===== src/rtl/cordic_pkg.sv =====
`default_nettype none
// ---------------------------------------------------------------------------
// cordic_pkg : constants shared by the CORDIC rotation and vectoring engines.
// Rev 1.0
// ---------------------------------------------------------------------------
package cordic_pkg;

   localparam int ATAN_N = 30;

   // Angles are Q3.29 radians; the gain constant is Q1.30.
   localparam logic [31:0] PI      = 32'h6487ED51;
   localparam logic [31:0] HALF_PI = 32'h3243F6A9;
   localparam logic [31:0] K_GAIN  = 32'h26DD3B6A;

   localparam logic [31:0] ATAN_TABLE [ATAN_N] = '{
      32'h1921FB54, 32'h0ED63383, 32'h07D6DD7E, 32'h03FAB753,
      32'h01FF55BB, 32'h00FFEAAE, 32'h007FFD55, 32'h003FFFAB,
      32'h001FFFF5, 32'h000FFFFF, 32'h00080000, 32'h00040000,
      32'h00020000, 32'h00010000, 32'h00008000, 32'h00004000,
      32'h00002000, 32'h00001000, 32'h00000800, 32'h00000400,
      32'h00000200, 32'h00000100, 32'h00000080, 32'h00000040,
      32'h00000020, 32'h00000010, 32'h00000008, 32'h00000004,
      32'h00000002, 32'h00000001
   };

   typedef enum logic [2:0] {
      ST_IDLE = 3'd0,
      ST_PRE  = 3'd1,
      ST_ITER = 3'd2,
      ST_POST = 3'd3,
      ST_DONE = 3'd4
   } cordic_state_e;

endpackage
`default_nettype wire


===== src/rtl/cordic_atan_rom.sv =====
`default_nettype none
// ---------------------------------------------------------------------------
// cordic_atan_rom : combinational lookup of atan(2^-idx) in Q3.29.
// Rev 1.0
// ---------------------------------------------------------------------------
module cordic_atan_rom
   import cordic_pkg::*;
(
   input  logic [4:0]  idx,
   output logic [31:0] atan
);

   always_comb begin
      atan = '0;
      if (idx < 5'(ATAN_N)) begin
         atan = ATAN_TABLE[idx];
      end
   end

endmodule
`default_nettype wire


===== src/rtl/cordic_vector_engine.sv =====
`default_nettype none
// ---------------------------------------------------------------------------
// cordic_vector_engine : iterative vectoring CORDIC, (x,y) -> atan2 angle and magnitude.
// Option macro CORDIC_GAIN_COMP_EN: scale the magnitude by 1/gain in POST.  Rev 1.0
// ---------------------------------------------------------------------------
module cordic_vector_engine
   import cordic_pkg::*;
#(
   parameter int ITER = 30,
   parameter int IW   = 34
) (
   input  logic        clk,
   input  logic        rst,
   input  logic [31:0] in_x,
   input  logic [31:0] in_y,
   input  logic        in_valid,
   output logic        in_ready,
   output logic [31:0] angle_out,
   output logic [31:0] mag_out,
   output logic        out_valid,
   input  logic        out_ready
);

   localparam int CW = 5;

   cordic_state_e        state_q, state_d;
   logic [CW-1:0]        iter_q, iter_d;
   logic signed [IW-1:0] x_q, x_d, y_q, y_d, z_q, z_d;
   logic                 zero_q, zero_d;
   logic                 in_ready_q, in_ready_d;
   logic                 out_valid_q, out_valid_d;
   logic [31:0]          angle_q, angle_d;
   logic [31:0]          mag_q, mag_d;
   logic [31:0]          atan_val, mag_scaled;
   logic signed [IW-1:0] x_sh, y_sh, atan_ext, half_pi_ext;
   logic                 unused_bits;

   cordic_atan_rom u_atan_rom (
      .idx  (iter_q),
      .atan (atan_val)
   );

   assign x_sh        = x_q >>> iter_q;
   assign y_sh        = y_q >>> iter_q;
   assign atan_ext    = {{(IW-32){1'b0}}, atan_val};
   assign half_pi_ext = {{(IW-32){1'b0}}, HALF_PI};

`ifdef CORDIC_GAIN_COMP_EN
   localparam int PW = IW + 33;
   localparam logic signed [PW-1:0] RND = PW'(2**29);

   logic signed [PW-1:0] prod;

   // Rounded Q1.30 gain correction; x is never negative once the fold has run.
   assign prod        = x_q * $signed({1'b0, K_GAIN}) + RND;
   assign mag_scaled  = prod[61:30];
   assign unused_bits = ^{prod[PW-1:62], prod[29:0], z_q[IW-1:32]};
`else
   assign mag_scaled  = x_q[31:0];
   assign unused_bits = ^{x_q[IW-1:32], z_q[IW-1:32]};
`endif

   always_comb begin
      state_d     = state_q;
      iter_d      = iter_q;
      x_d         = x_q;
      y_d         = y_q;
      z_d         = z_q;
      zero_d      = zero_q;
      in_ready_d  = in_ready_q;
      out_valid_d = out_valid_q;
      angle_d     = angle_q;
      mag_d       = mag_q;

      case (state_q)
         ST_IDLE: begin
            if (in_valid) begin
               x_d        = {{(IW-32){in_x[31]}}, in_x};
               y_d        = {{(IW-32){in_y[31]}}, in_y};
               zero_d     = (in_x == 32'd0) && (in_y == 32'd0);
               in_ready_d = 1'b0;
               state_d    = ST_PRE;
            end
         end
         ST_PRE: begin
            // Left half-plane is rotated by -/+90 degrees so the iterations converge.
            z_d = '0;
            if (x_q[IW-1] && !y_q[IW-1]) begin
               x_d = y_q;
               y_d = -x_q;
               z_d = half_pi_ext;
            end else if (x_q[IW-1] && y_q[IW-1]) begin
               x_d = -y_q;
               y_d = x_q;
               z_d = -half_pi_ext;
            end
            iter_d  = '0;
            state_d = ST_ITER;
         end
         ST_ITER: begin
            if (y_q[IW-1]) begin
               x_d = x_q - y_sh;
               y_d = y_q + x_sh;
               z_d = z_q - atan_ext;
            end else begin
               x_d = x_q + y_sh;
               y_d = y_q - x_sh;
               z_d = z_q + atan_ext;
            end
            if (iter_q == CW'(ITER - 1)) begin
               iter_d  = '0;
               state_d = ST_POST;
            end else begin
               iter_d = iter_q + CW'(1);
            end
         end
         ST_POST: begin
            // A zero vector would otherwise report the sum of all table angles.
            angle_d     = zero_q ? 32'd0 : z_q[31:0];
            mag_d       = zero_q ? 32'd0 : mag_scaled;
            out_valid_d = 1'b1;
            state_d     = ST_DONE;
         end
         ST_DONE: begin
            if (out_ready) begin
               out_valid_d = 1'b0;
               in_ready_d  = 1'b1;
               state_d     = ST_IDLE;
            end
         end
         default: begin
            state_d = ST_IDLE;
         end
      endcase
   end

   always_ff @(posedge clk or negedge rst) begin
      if (!rst) begin
         state_q     <= ST_IDLE;
         iter_q      <= '0;
         x_q         <= '0;
         y_q         <= '0;
         z_q         <= '0;
         zero_q      <= 1'b0;
         in_ready_q  <= 1'b1;
         out_valid_q <= 1'b0;
         angle_q     <= '0;
         mag_q       <= '0;
      end else begin
         state_q     <= state_d;
         iter_q      <= iter_d;
         x_q         <= x_d;
         y_q         <= y_d;
         z_q         <= z_d;
         zero_q      <= zero_d;
         in_ready_q  <= in_ready_d;
         out_valid_q <= out_valid_d;
         angle_q     <= angle_d;
         mag_q       <= mag_d;
      end
   end

   assign in_ready  = in_ready_q;
   assign out_valid = out_valid_q;
   assign angle_out = angle_q;
   assign mag_out   = mag_q;

endmodule
`default_nettype wire


===== config.mk =====
export PLATFORM = ihp-sg13g2
export DESIGN_NAME = cordic_vector_engine
export DESIGN_NICKNAME = d
export VERILOG_FILES = /design/src/rtl/cordic_pkg.sv /design/src/rtl/cordic_atan_rom.sv /design/src/rtl/cordic_vector_engine.sv
export SDC_FILE = /design/constraint.sdc
export NUM_CORES = 1
export LEC_CHECK = 0
export ABC_AREA = 1
export ABC_CLOCK_PERIOD_IN_PS = 4440
export BUFFER_PORTS_ARGS = -buffer_cell sg13g2_buf_2
export CAP_MARGIN = 20
export CORE_UTILIZATION = 59
export DETAILED_ROUTE_END_ITERATION = 6
export GPL_ROUTABILITY_DRIVEN = 0
export PLACE_DENSITY = 0.79
export SLEW_MARGIN = 30
export SYNTH_ARGS = -nofsm -noshare
export SYNTH_HDL_FRONTEND = slang
export SYNTH_SLANG_ARGS = --single-unit

===== constraint.sdc =====
create_clock -name clk -period 4.44 [get_ports clk]
set_input_delay 0.666 -clock clk [delete_from_list [all_inputs] [get_ports clk]]
set_output_delay 0.666 -clock clk [all_outputs]
set_load 0.02 [all_outputs]

==> impl_metrics.csv, run 1 <==
group,metric,value,unit
status,outcome,"finished with violations",
status,violations,"max-fanout violations, negative setup slack",
worst_setup_path,ff2ff_setup_slack,-0.80,ns
hold_path,hold_start,"in_ready",
worst_setup_path,worstSetupPathType,"reg2reg",
routing,wl_metal3,44800,microns
synth,synthFlopType,"dfrbpq_1",
finish,nets,4044,
global_route,grt_pass1_wl,155000,microns
floorplan,pin_count,134,
worst_setup_path,worstSetupEndpointType,"flip-flop",
floorplan,core-area,61100,sq um
finish,multi_input_area,23100,sq um
timing,drv_fanout,1,
synth,synth_top_area_share,23.4,%
hold_path,hold_path.class,"reg2reg",
worst_setup_path,rr_worst_depth,57,
worst_setup_path,cp_max_fo,8,
timing,min_period,5.24,ns
timing,max_freq,0.191,GHz
worst_setup_path,slowest_stage,"dfrbpq_2",
worst_setup_path,cp.required,4.70,ns
finish,finalInstanceArea,43400,sq um
clock_network,cts_tree,"built",
synth,ys_types,38,
worst_setup_path,reg2reg_to,"y_q[6]",
finish,regArea,8580,sq um
worst_setup_path,critical-path-top-delay-family,"buffers and inverters",
finish,antennaDiodeCount,0,
routing,ant_nets,0,
clock_network,clk_latency,0.40,ns
worst_setup_path,r2r_start,"iter_q[0]",
synth,synth-seq-cells,175,
global_route,gr-total-overflow,0,
timing,tightest_slew,0.567,ns
clock_network,cts_max_level,5,
floorplan,die_width,284,microns
hold_path,min_to,"in_ready",
synth,synth_area_leaders,"dfrbpq_1 23%, nand2_1 10%, nand3_1 7.9%",
place,portBuffers,133,
routing,wl_per_cell,27.0,microns
floorplan,initial_core_util,60.1,%
timing,finalSetupViolations,24,
routing,wl_metal2,45800,microns
synth,syn_area,36700,sq um
worst_setup_path,worst-path-buf-inv,39,
finish,mostFrequentLayoutCells,"787 x buf_1, 448 x nand2_1, 318 x nand3_1, 296 x nor2_1, 263 x inv_1",
clock_network,cts-buffers-inserted,49,
finish,final_common_cell,"buf_1",
timing,rsz0062_at_grt,"yes",
place,dp_slack,-0.205,ns
floorplan,rows,65,
place,hpwl,78600,microns
synth,synth_nets,3221,
synth,yosys.area.top_type,"dfrbpq_1",
global_route,grt_pass1_vias,23732,
synth,yosysWarnings,1,
worst_setup_path,slowest_delay,0.23,ns
finish,layout-drive-gt1-share,15.0,%
worst_setup_path,crit_top_cell,"buf_1",
global_route,grt_max_degree,17,
timing,layout_setup_ws,-0.800,ns
routing,dr.first_iter.drc_count,2824,
worst_setup_path,cp-start-kind,"flip-flop",
hold_path,whs_path_depth,2,
global_route,antenna_found_initial,0,
floorplan,die_area,80900,sq um
routing,drt-total-wl,108000,microns
timing,timing.slew.headroom,77.4,%
synth,synth_cells,3153,
worst_setup_path,cp.arrival,5.50,ns
global_route,grtUsageTotal,15.9,%
floorplan,tap_cells,0,
clock_network,cts_buffer_depth,3,
routing,wl_metal4,16600,microns
timing,skew,0.0266,ns
timing,fin_crit_sh,118,%
clock_network,clockRootBuffer,"buf_8",
flow_run,drv_cap,0,
finish,nFillCells,2969,
timing,finalHoldViolCount,0,
synth,seq_area_frac_synth,23.4,%
clock_network,cts.sinks,175,
routing,viasPerCell,6.75,
clock_network,clk_pin_slew,0.04,ns
timing,finalMaxSlewViolations,0,
synth,syn-mean-instance-area,11.6,sq um
routing,vias,26943,
place,place_area,38400,sq um
floorplan,die_y,284,microns
finish,area_growth,18.3,%
routing,route.detailed.drc,0,
routing,drt_first_pass_iters,5,
## what timing repair did
item | CTS | global route
hold buffers | 0 | 0
setup buffers | 143 | 252
setup endpoints to repair | 14 | 35
pin swaps | 30 | 151
gates resized for setup | 25 | 190
## worst max path at each step
| stage | from | endpoint | slack, ns | cells after the start |
|---|---|---|---|---|
| 2_1_floorplan | iter_q[0] | x_q[33] | 0.45 | 51 |
| 3_3_place_gp | iter_q[0] | x_q[33] | -0.04 | 50 |
| 3_5_place_dp | iter_q[0] | z_q[29] | -0.21 | 49 |
| 4_1_cts | iter_q[0] | x_q[33] | -0.002 | 48 |
| 5_1_grt | iter_q[0] | y_q[6] | -0.86 | 57 |
| 6_report | iter_q[0] | y_q[6] | -0.80 | 57 |
## synthesized netlist by cell type, types with 34 or more instances
cell type	n
dfrbpq_1	175
a221oi_1	60
nand3b_1	69
inv_1	253
nor2_2	37
nand2b_1	95
nor3_1	102
o21ai_1	165
xnor2_1	64
nand2_2	87
nor2b_1	34
nand2_1	504
nor2_1	319
a22oi_1	118
a21oi_1	250
buf_1	111
a21o_1	89
inv_2	37
buf_8	60
nand3_1	318
## layout make-up
class                   count  share of cell area, %
multi-input cells        2436                   53.2
repair buffers           1013                   19.2
clock buffers              49                   3.47
flip-flops and latches    175                   19.8
clock inverters            15                  0.188
inverters                 301                   4.17
## logic make-up after synthesis
kind of cell | Yosys count | share of synthesized area, %
AOI/OAI and AO/OA | 690 | 19.5
buffers and inverters | 542 | 14.9
muxes | 2 | 0.0989
xor gates and xnor gates | 76 | 3.01
DFF | 175 | 23.4
and+or+nand+nor | 1668 | 39.1
## through the flow
| step | setup TNS [ns] | util (%) | hold slack (ns) | std cells |
|---|---|---|---|---|
| global route | -14.35 | 71.0 | 0.314 | 3989 |
| CTS | -0.00222 | 67.3 | 0.307 | 3793 |
| detailed placement | -1.36 | 62.9 | 0.298 | 3586 |
| finish | -5.54 | 71.0 | 0.304 | 3989 |
| floorplan | 0 | - | 0.296 | 3153 |
| global placement | -0.0409 | 62.9 | 0.296 | 3586 |
## routing by layer
metal	track usage [%]	up-vias	share of wire [%]
Metal5	0	-	0.62
Metal4	2.50	106	15
Metal3	24.7	2388	42
Metal2	38.1	12087	42
Metal1	-	12362	-
## tightest hold or removal path, stage by stage, from the launching register on
cell      delay, ns
dfrbpq_1       0.17
inv_1          0.04
o21ai_1        0.06
## sequential cells by signal, summed over array words and instances (netlist names)
register	count
angle_out	32
in_ready	1
iter_q	5
mag_out	32
out_valid	1
state_q	3
x_q	34
y_q	34
z_q	32
zero_q	1
Power of run 1 is left out: the tool's default activity adds up to more than one toggle a clock period on the data nets, which glitch-free logic cannot reach.
==> inputs of run 2 (changes only) <==
--- a/config.mk
+++ b/config.mk
@@ -9,10 +9,11 @@
 export ABC_CLOCK_PERIOD_IN_PS = 4440
 export BUFFER_PORTS_ARGS = -buffer_cell sg13g2_buf_2
 export CAP_MARGIN = 20
-export CORE_UTILIZATION = 59
+export CORE_UTILIZATION = 50
+export CTS_CLUSTER_DIAMETER = 120
 export DETAILED_ROUTE_END_ITERATION = 6
 export GPL_ROUTABILITY_DRIVEN = 0
-export PLACE_DENSITY = 0.79
+export PLACE_DENSITY = 0.69
 export SLEW_MARGIN = 30
 export SYNTH_ARGS = -nofsm -noshare
 export SYNTH_HDL_FRONTEND = slang
==> impl_metrics.csv, run 2 (synthesis gave the netlist of run 1 again) <==
group,metric,value,unit
routing,vias,26216,
finish,nets,4116,
floorplan,die_width,306,microns
routing,ant_nets,0,
finish,mostFrequentLayoutCells,"874 x buf_1, 443 x nand2_1, 318 x nand3_1, 298 x nor2_1, 264 x inv_1",
timing,finalSetupViolations,20,
clock_network,clk_latency,0.40,ns
timing,fin_crit_sh,112,%
clock_network,cts-buffers-inserted,49,
place,portBuffers,133,
place,hpwl,81200,microns
floorplan,initial_core_util,50.6,%
floorplan,pin_count,134,
worst_setup_path,crit_top_cell,"buf_1",
worst_setup_path,worstSetupPathType,"reg2reg",
status,outcome,"finished with violations",
flow_run,drv_cap,0,
clock_network,cts_buffer_depth,3,
finish,antennaDiodeCount,0,
timing,min_period,4.98,ns
clock_network,cts.sinks,175,
timing,skew,0.0144,ns
place,dp_cells,3629,
routing,dr.first_iter.drc_count,2251,
routing,highest_layer,"Metal5",
global_route,grt_pass1_wl,163000,microns
routing,wl_per_cell,26.4,microns
routing,drt_first_pass_iters,5,
floorplan,rows,71,
place,dp_slack,-0.231,ns
routing,wl_metal2,48400,microns
worst_setup_path,crit_start,"iter_q[0]",
routing,wl_metal3,45800,microns
finish,layout-drive-gt1-share,14.3,%
timing,layout_setup_ws,-0.538,ns
routing,drt-total-wl,107000,microns
routing,route.detailed.drc,0,
timing,tightest_slew,0.562,ns
timing,rsz0062_at_grt,"yes",
hold_path,hold_path.class,"reg2reg",
worst_setup_path,cp-endpoint,"x_q[7]",
timing,hold-worst-slack,0.297,ns
global_route,gr-total-overflow,0,
clock_network,holdBufCountCts,0,
finish,finalInstanceArea,43900,sq um
worst_setup_path,cp_max_fo,8,
clock_network,clk_pin_slew,0.04,ns
routing,wl_metal4,12900,microns
finish,fin_cells,4061,
floorplan,die_area,93600,sq um
timing,drv_fanout,1,
worst_setup_path,cp.depth,57,
clock_network,cts_max_level,5,
clock_network,clockRootBuffer,"buf_8",
worst_setup_path,slowest_delay,0.21,ns
worst_setup_path,worst-path-buf-inv,40,
worst_setup_path,cp.required,4.71,ns
floorplan,die_y,306,microns
status,violations,"max-fanout violations, negative setup slack",
worst_setup_path,ff2ff_setup_slack,-0.54,ns
finish,area_growth,19.7,%
worst_setup_path,slowest_stage,"dfrbpq_2",
finish,top_regs,"x_q (34), y_q (34)",
finish,final_common_cell,"buf_1",
routing,viasPerCell,6.46,
timing,finalMaxSlewViolations,0,
timing,timing.slew.headroom,77.6,%
place,place_area,38800,sq um
floorplan,tap_cells,0,
timing,max_freq,0.201,GHz
global_route,antenna_found_initial,0,
global_route,grt_pass1_vias,24531,
clock_network,cts_tree,"built",
worst_setup_path,worstSetupEndpointType,"flip-flop",
finish,nFillCells,4082,
worst_setup_path,r2r_start,"iter_q[0]",
floorplan,core-area,72500,sq um
worst_setup_path,cp-start-kind,"flip-flop",
global_route,grt_max_degree,17,
worst_setup_path,critical-path-top-delay-family,"buffers and inverters",
worst_setup_path,rr_worst_depth,57,
worst_setup_path,reg2reg_to,"x_q[7]",
worst_setup_path,cp.arrival,5.25,ns
timing,finalHoldViolCount,0,
global_route,grtUsageTotal,14.5,%
## run 2: layout make-up
| type | count | area, sq um | share of cell area, % |
|---|---|---|---|
| sequential | 175 | 8580 | 19.5 |
| clock inverter | 15 | 81.6 | 0.186 |
| timing repair buffer | 1085 | 8850 | 20.1 |
| multi-input combinational | 2436 | 23100 | 52.6 |
| clock buffer | 49 | 1500 | 3.43 |
| inverter | 301 | 1810 | 4.13 |
## run 2: worst min-delay path: stages (launching register included)
cell and delay (ns):
dfrbpq_1 0.17, inv_1 0.03, o21ai_1 0.06
## run 2: how the worst min path moves through the flow
stage	slack, ns	from	endpoint	cells past startpoint
3_5_place_dp	0.29	angle_out[31]	angle_out[31]	2
5_1_grt	0.32	angle_out[23]	angle_out[23]	1
2_1_floorplan	0.30	z_q[0]	angle_out[0]	2
4_1_cts	0.30	angle_out[0]	angle_out[0]	2
3_3_place_gp	0.29	angle_out[0]	angle_out[0]	2
6_report	0.30	angle_out[31]	angle_out[31]	2
## run 2: metrics by stage
stage	utilization, %	TNS, ns
5_1_grt	60.5	-12.84
4_1_cts	59.3	-0.140
6_report	60.5	-3.98
3_3_place_gp	53.5	-0.0234
3_5_place_dp	53.5	-1.75
2_1_floorplan	-	0
## run 2: per-layer routing
metal,vias up,GRT usage (%)
Metal1,12491,-
Metal5,-,0
Metal4,58,2.48
Metal3,1803,22.4
Metal2,11864,34.7
## run 2: repair_timing
item                                    CTS  global route
pin swaps                                55           100
endpoints found under the setup margin   13            43
setup buffers                           335           154
resized for setup                        39           140
Power of run 2 is left out for the same reason.
==> inputs of run 3 (changes only) <==
--- a/config.mk
+++ b/config.mk
@@ -14,6 +14,7 @@
 export DETAILED_ROUTE_END_ITERATION = 6
 export GPL_ROUTABILITY_DRIVEN = 0
 export PLACE_DENSITY = 0.69
+export RECOVER_POWER = 50
 export SLEW_MARGIN = 30
 export SYNTH_ARGS = -nofsm -noshare
 export SYNTH_HDL_FRONTEND = slang
==> impl_metrics.csv, run 3 (synthesis gave the netlist of run 1 again) <==
group,metric,value,unit
routing,dr.first_iter.drc_count,2185,
clock_network,cts_max_level,5,
place,place_area,38800,sq um
worst_setup_path,ff2ff_setup_slack,-0.52,ns
floorplan,pin_count,134,
clock_network,cts_buffer_depth,3,
worst_setup_path,reg2reg_to,"x_q[7]",
worst_setup_path,slowest_delay,0.21,ns
finish,nets,4116,
clock_network,cts_tree,"built",
clock_network,clockRootBuffer,"buf_8",
routing,wl_per_cell,26.4,microns
worst_setup_path,rr_worst_depth,57,
finish,final_common_cell,"buf_1",
worst_setup_path,cp.required,4.71,ns
global_route,grt_max_degree,17,
timing,min_period,4.96,ns
worst_setup_path,cp-endpoint,"x_q[7]",
floorplan,initial_core_util,50.6,%
timing,setup_tns,-3.97,ns
floorplan,rows,71,
floorplan,tap_cells,0,
floorplan,core-area,72500,sq um
clock_network,holdBufCountCts,0,
timing,rsz0062_at_grt,"yes",
finish,top_regs,"x_q (34), y_q (34)",
timing,finalMaxSlewViolations,0,
floorplan,die_area,93600,sq um
worst_setup_path,cp.depth,57,
place,hpwl,81200,microns
timing,fin_crit_sh,112,%
clock_network,cts-buffers-inserted,49,
timing,layout_setup_ws,-0.516,ns
timing,finalHoldViolCount,0,
timing,max_freq,0.202,GHz
place,portBuffers,133,
global_route,grt_pass1_vias,24531,
worst_setup_path,worstSetupPathType,"reg2reg",
clock_network,cts.sinks,175,
status,violations,"max-fanout violations, negative setup slack",
worst_setup_path,crit_start,"iter_q[0]",
clock_network,clk_pin_slew,0.04,ns
finish,nFillCells,4094,
global_route,gr-total-overflow,0,
worst_setup_path,cp-start-kind,"flip-flop",
flow_run,drv_cap,0,
timing,tightest_slew,0.558,ns
finish,finalInstanceArea,43900,sq um
finish,regArea,8580,sq um
status,outcome,"finished with violations",
worst_setup_path,cp.arrival,5.22,ns
timing,drv_fanout,1,
routing,route.detailed.drc,0,
finish,mostFrequentLayoutCells,"907 x buf_1, 443 x nand2_1, 318 x nand3_1, 298 x nor2_1, 264 x inv_1",
routing,vias,26211,
timing,skew,0.0137,ns
timing,timing.slew.headroom,77.7,%
worst_setup_path,slowest_stage,"dfrbpq_2",
worst_setup_path,cp_max_fo,8,
clock_network,clk_latency,0.40,ns
floorplan,die_width,306,microns
global_route,grt_pass1_wl,163000,microns
timing,finalSetupViolations,20,
worst_setup_path,critical-path-top-delay-family,"buffers and inverters",
routing,viasPerCell,6.45,
place,dp_cells,3629,
hold_path,hold_start,"angle_out[31]",
global_route,grtUsageTotal,14.5,%
routing,ant_nets,0,
finish,layout-drive-gt1-share,13.5,%
routing,drt-total-wl,107000,microns
finish,area_growth,19.5,%
finish,fin_cells,4061,
worst_setup_path,worstSetupEndpointType,"flip-flop",
finish,fin_util,60.5,%
global_route,antenna_found_initial,0,
worst_setup_path,worst-path-buf-inv,40,
worst_setup_path,crit_top_cell,"buf_1",
floorplan,die_y,306,microns
hold_path,hold_path.class,"reg2reg",
routing,drt_first_pass_iters,5,
worst_setup_path,r2r_start,"iter_q[0]",
finish,multi_input_area,23100,sq um
finish,antennaDiodeCount,0,
[run 3: area by class of cell]
cell class	instances	share of cell area [%]
Timing Repair Buffer	1085	20.0
Clock buffer	49	3.43
Multi-Input combinational cell	2436	52.7
Sequential cell	175	19.6
Inverter	301	4.14
Clock inverter	15	0.186
[run 3: repair_timing]
item                       CTS  global route
gates resized for setup     39           140
setup buffers              335           154
hold endpoints to repair     0             0
setup endpoints to repair   13            43
pin swaps                   55           100
[run 3: routing by layer]
| layer | up-vias | GRT usage, % | wire length, microns |
|---|---|---|---|
| Metal1 | 12489 | - | - |
| Metal2 | 11873 | 34.7 | 48000 |
| Metal3 | 1804 | 22.4 | 45900 |
| Metal4 | 45 | 2.48 | 13100 |
| Metal5 | - | 0 | 258 |
[run 3: tightest hold or removal path, cell delays in order, from the launching register on]
cell and delay (ns):
dfrbpq_1 0.17, inv_1 0.03, o21ai_1 0.06
[run 3: worst min path at each step]
stage / slack (ns) / cells after the start / endpoint
5_1_grt: 0.31 / 1 / angle_out[23]
2_1_floorplan: 0.30 / 2 / angle_out[0]
6_report: 0.30 / 2 / angle_out[31]
4_1_cts: 0.30 / 2 / angle_out[0]
3_3_place_gp: 0.29 / 2 / angle_out[0]
3_5_place_dp: 0.29 / 2 / angle_out[31]
[run 3: through the flow]
step / hold slack [ns] / worst slack [ns]
after CTS: 0.300 / -0.0347
final: 0.297 / -0.516
after global routing: 0.315 / -0.750
after floorplan: 0.296 / 0.453
after global placement: 0.295 / -0.0234
after detailed placement: 0.292 / -0.231
Power of run 3 is left out for the same reason.
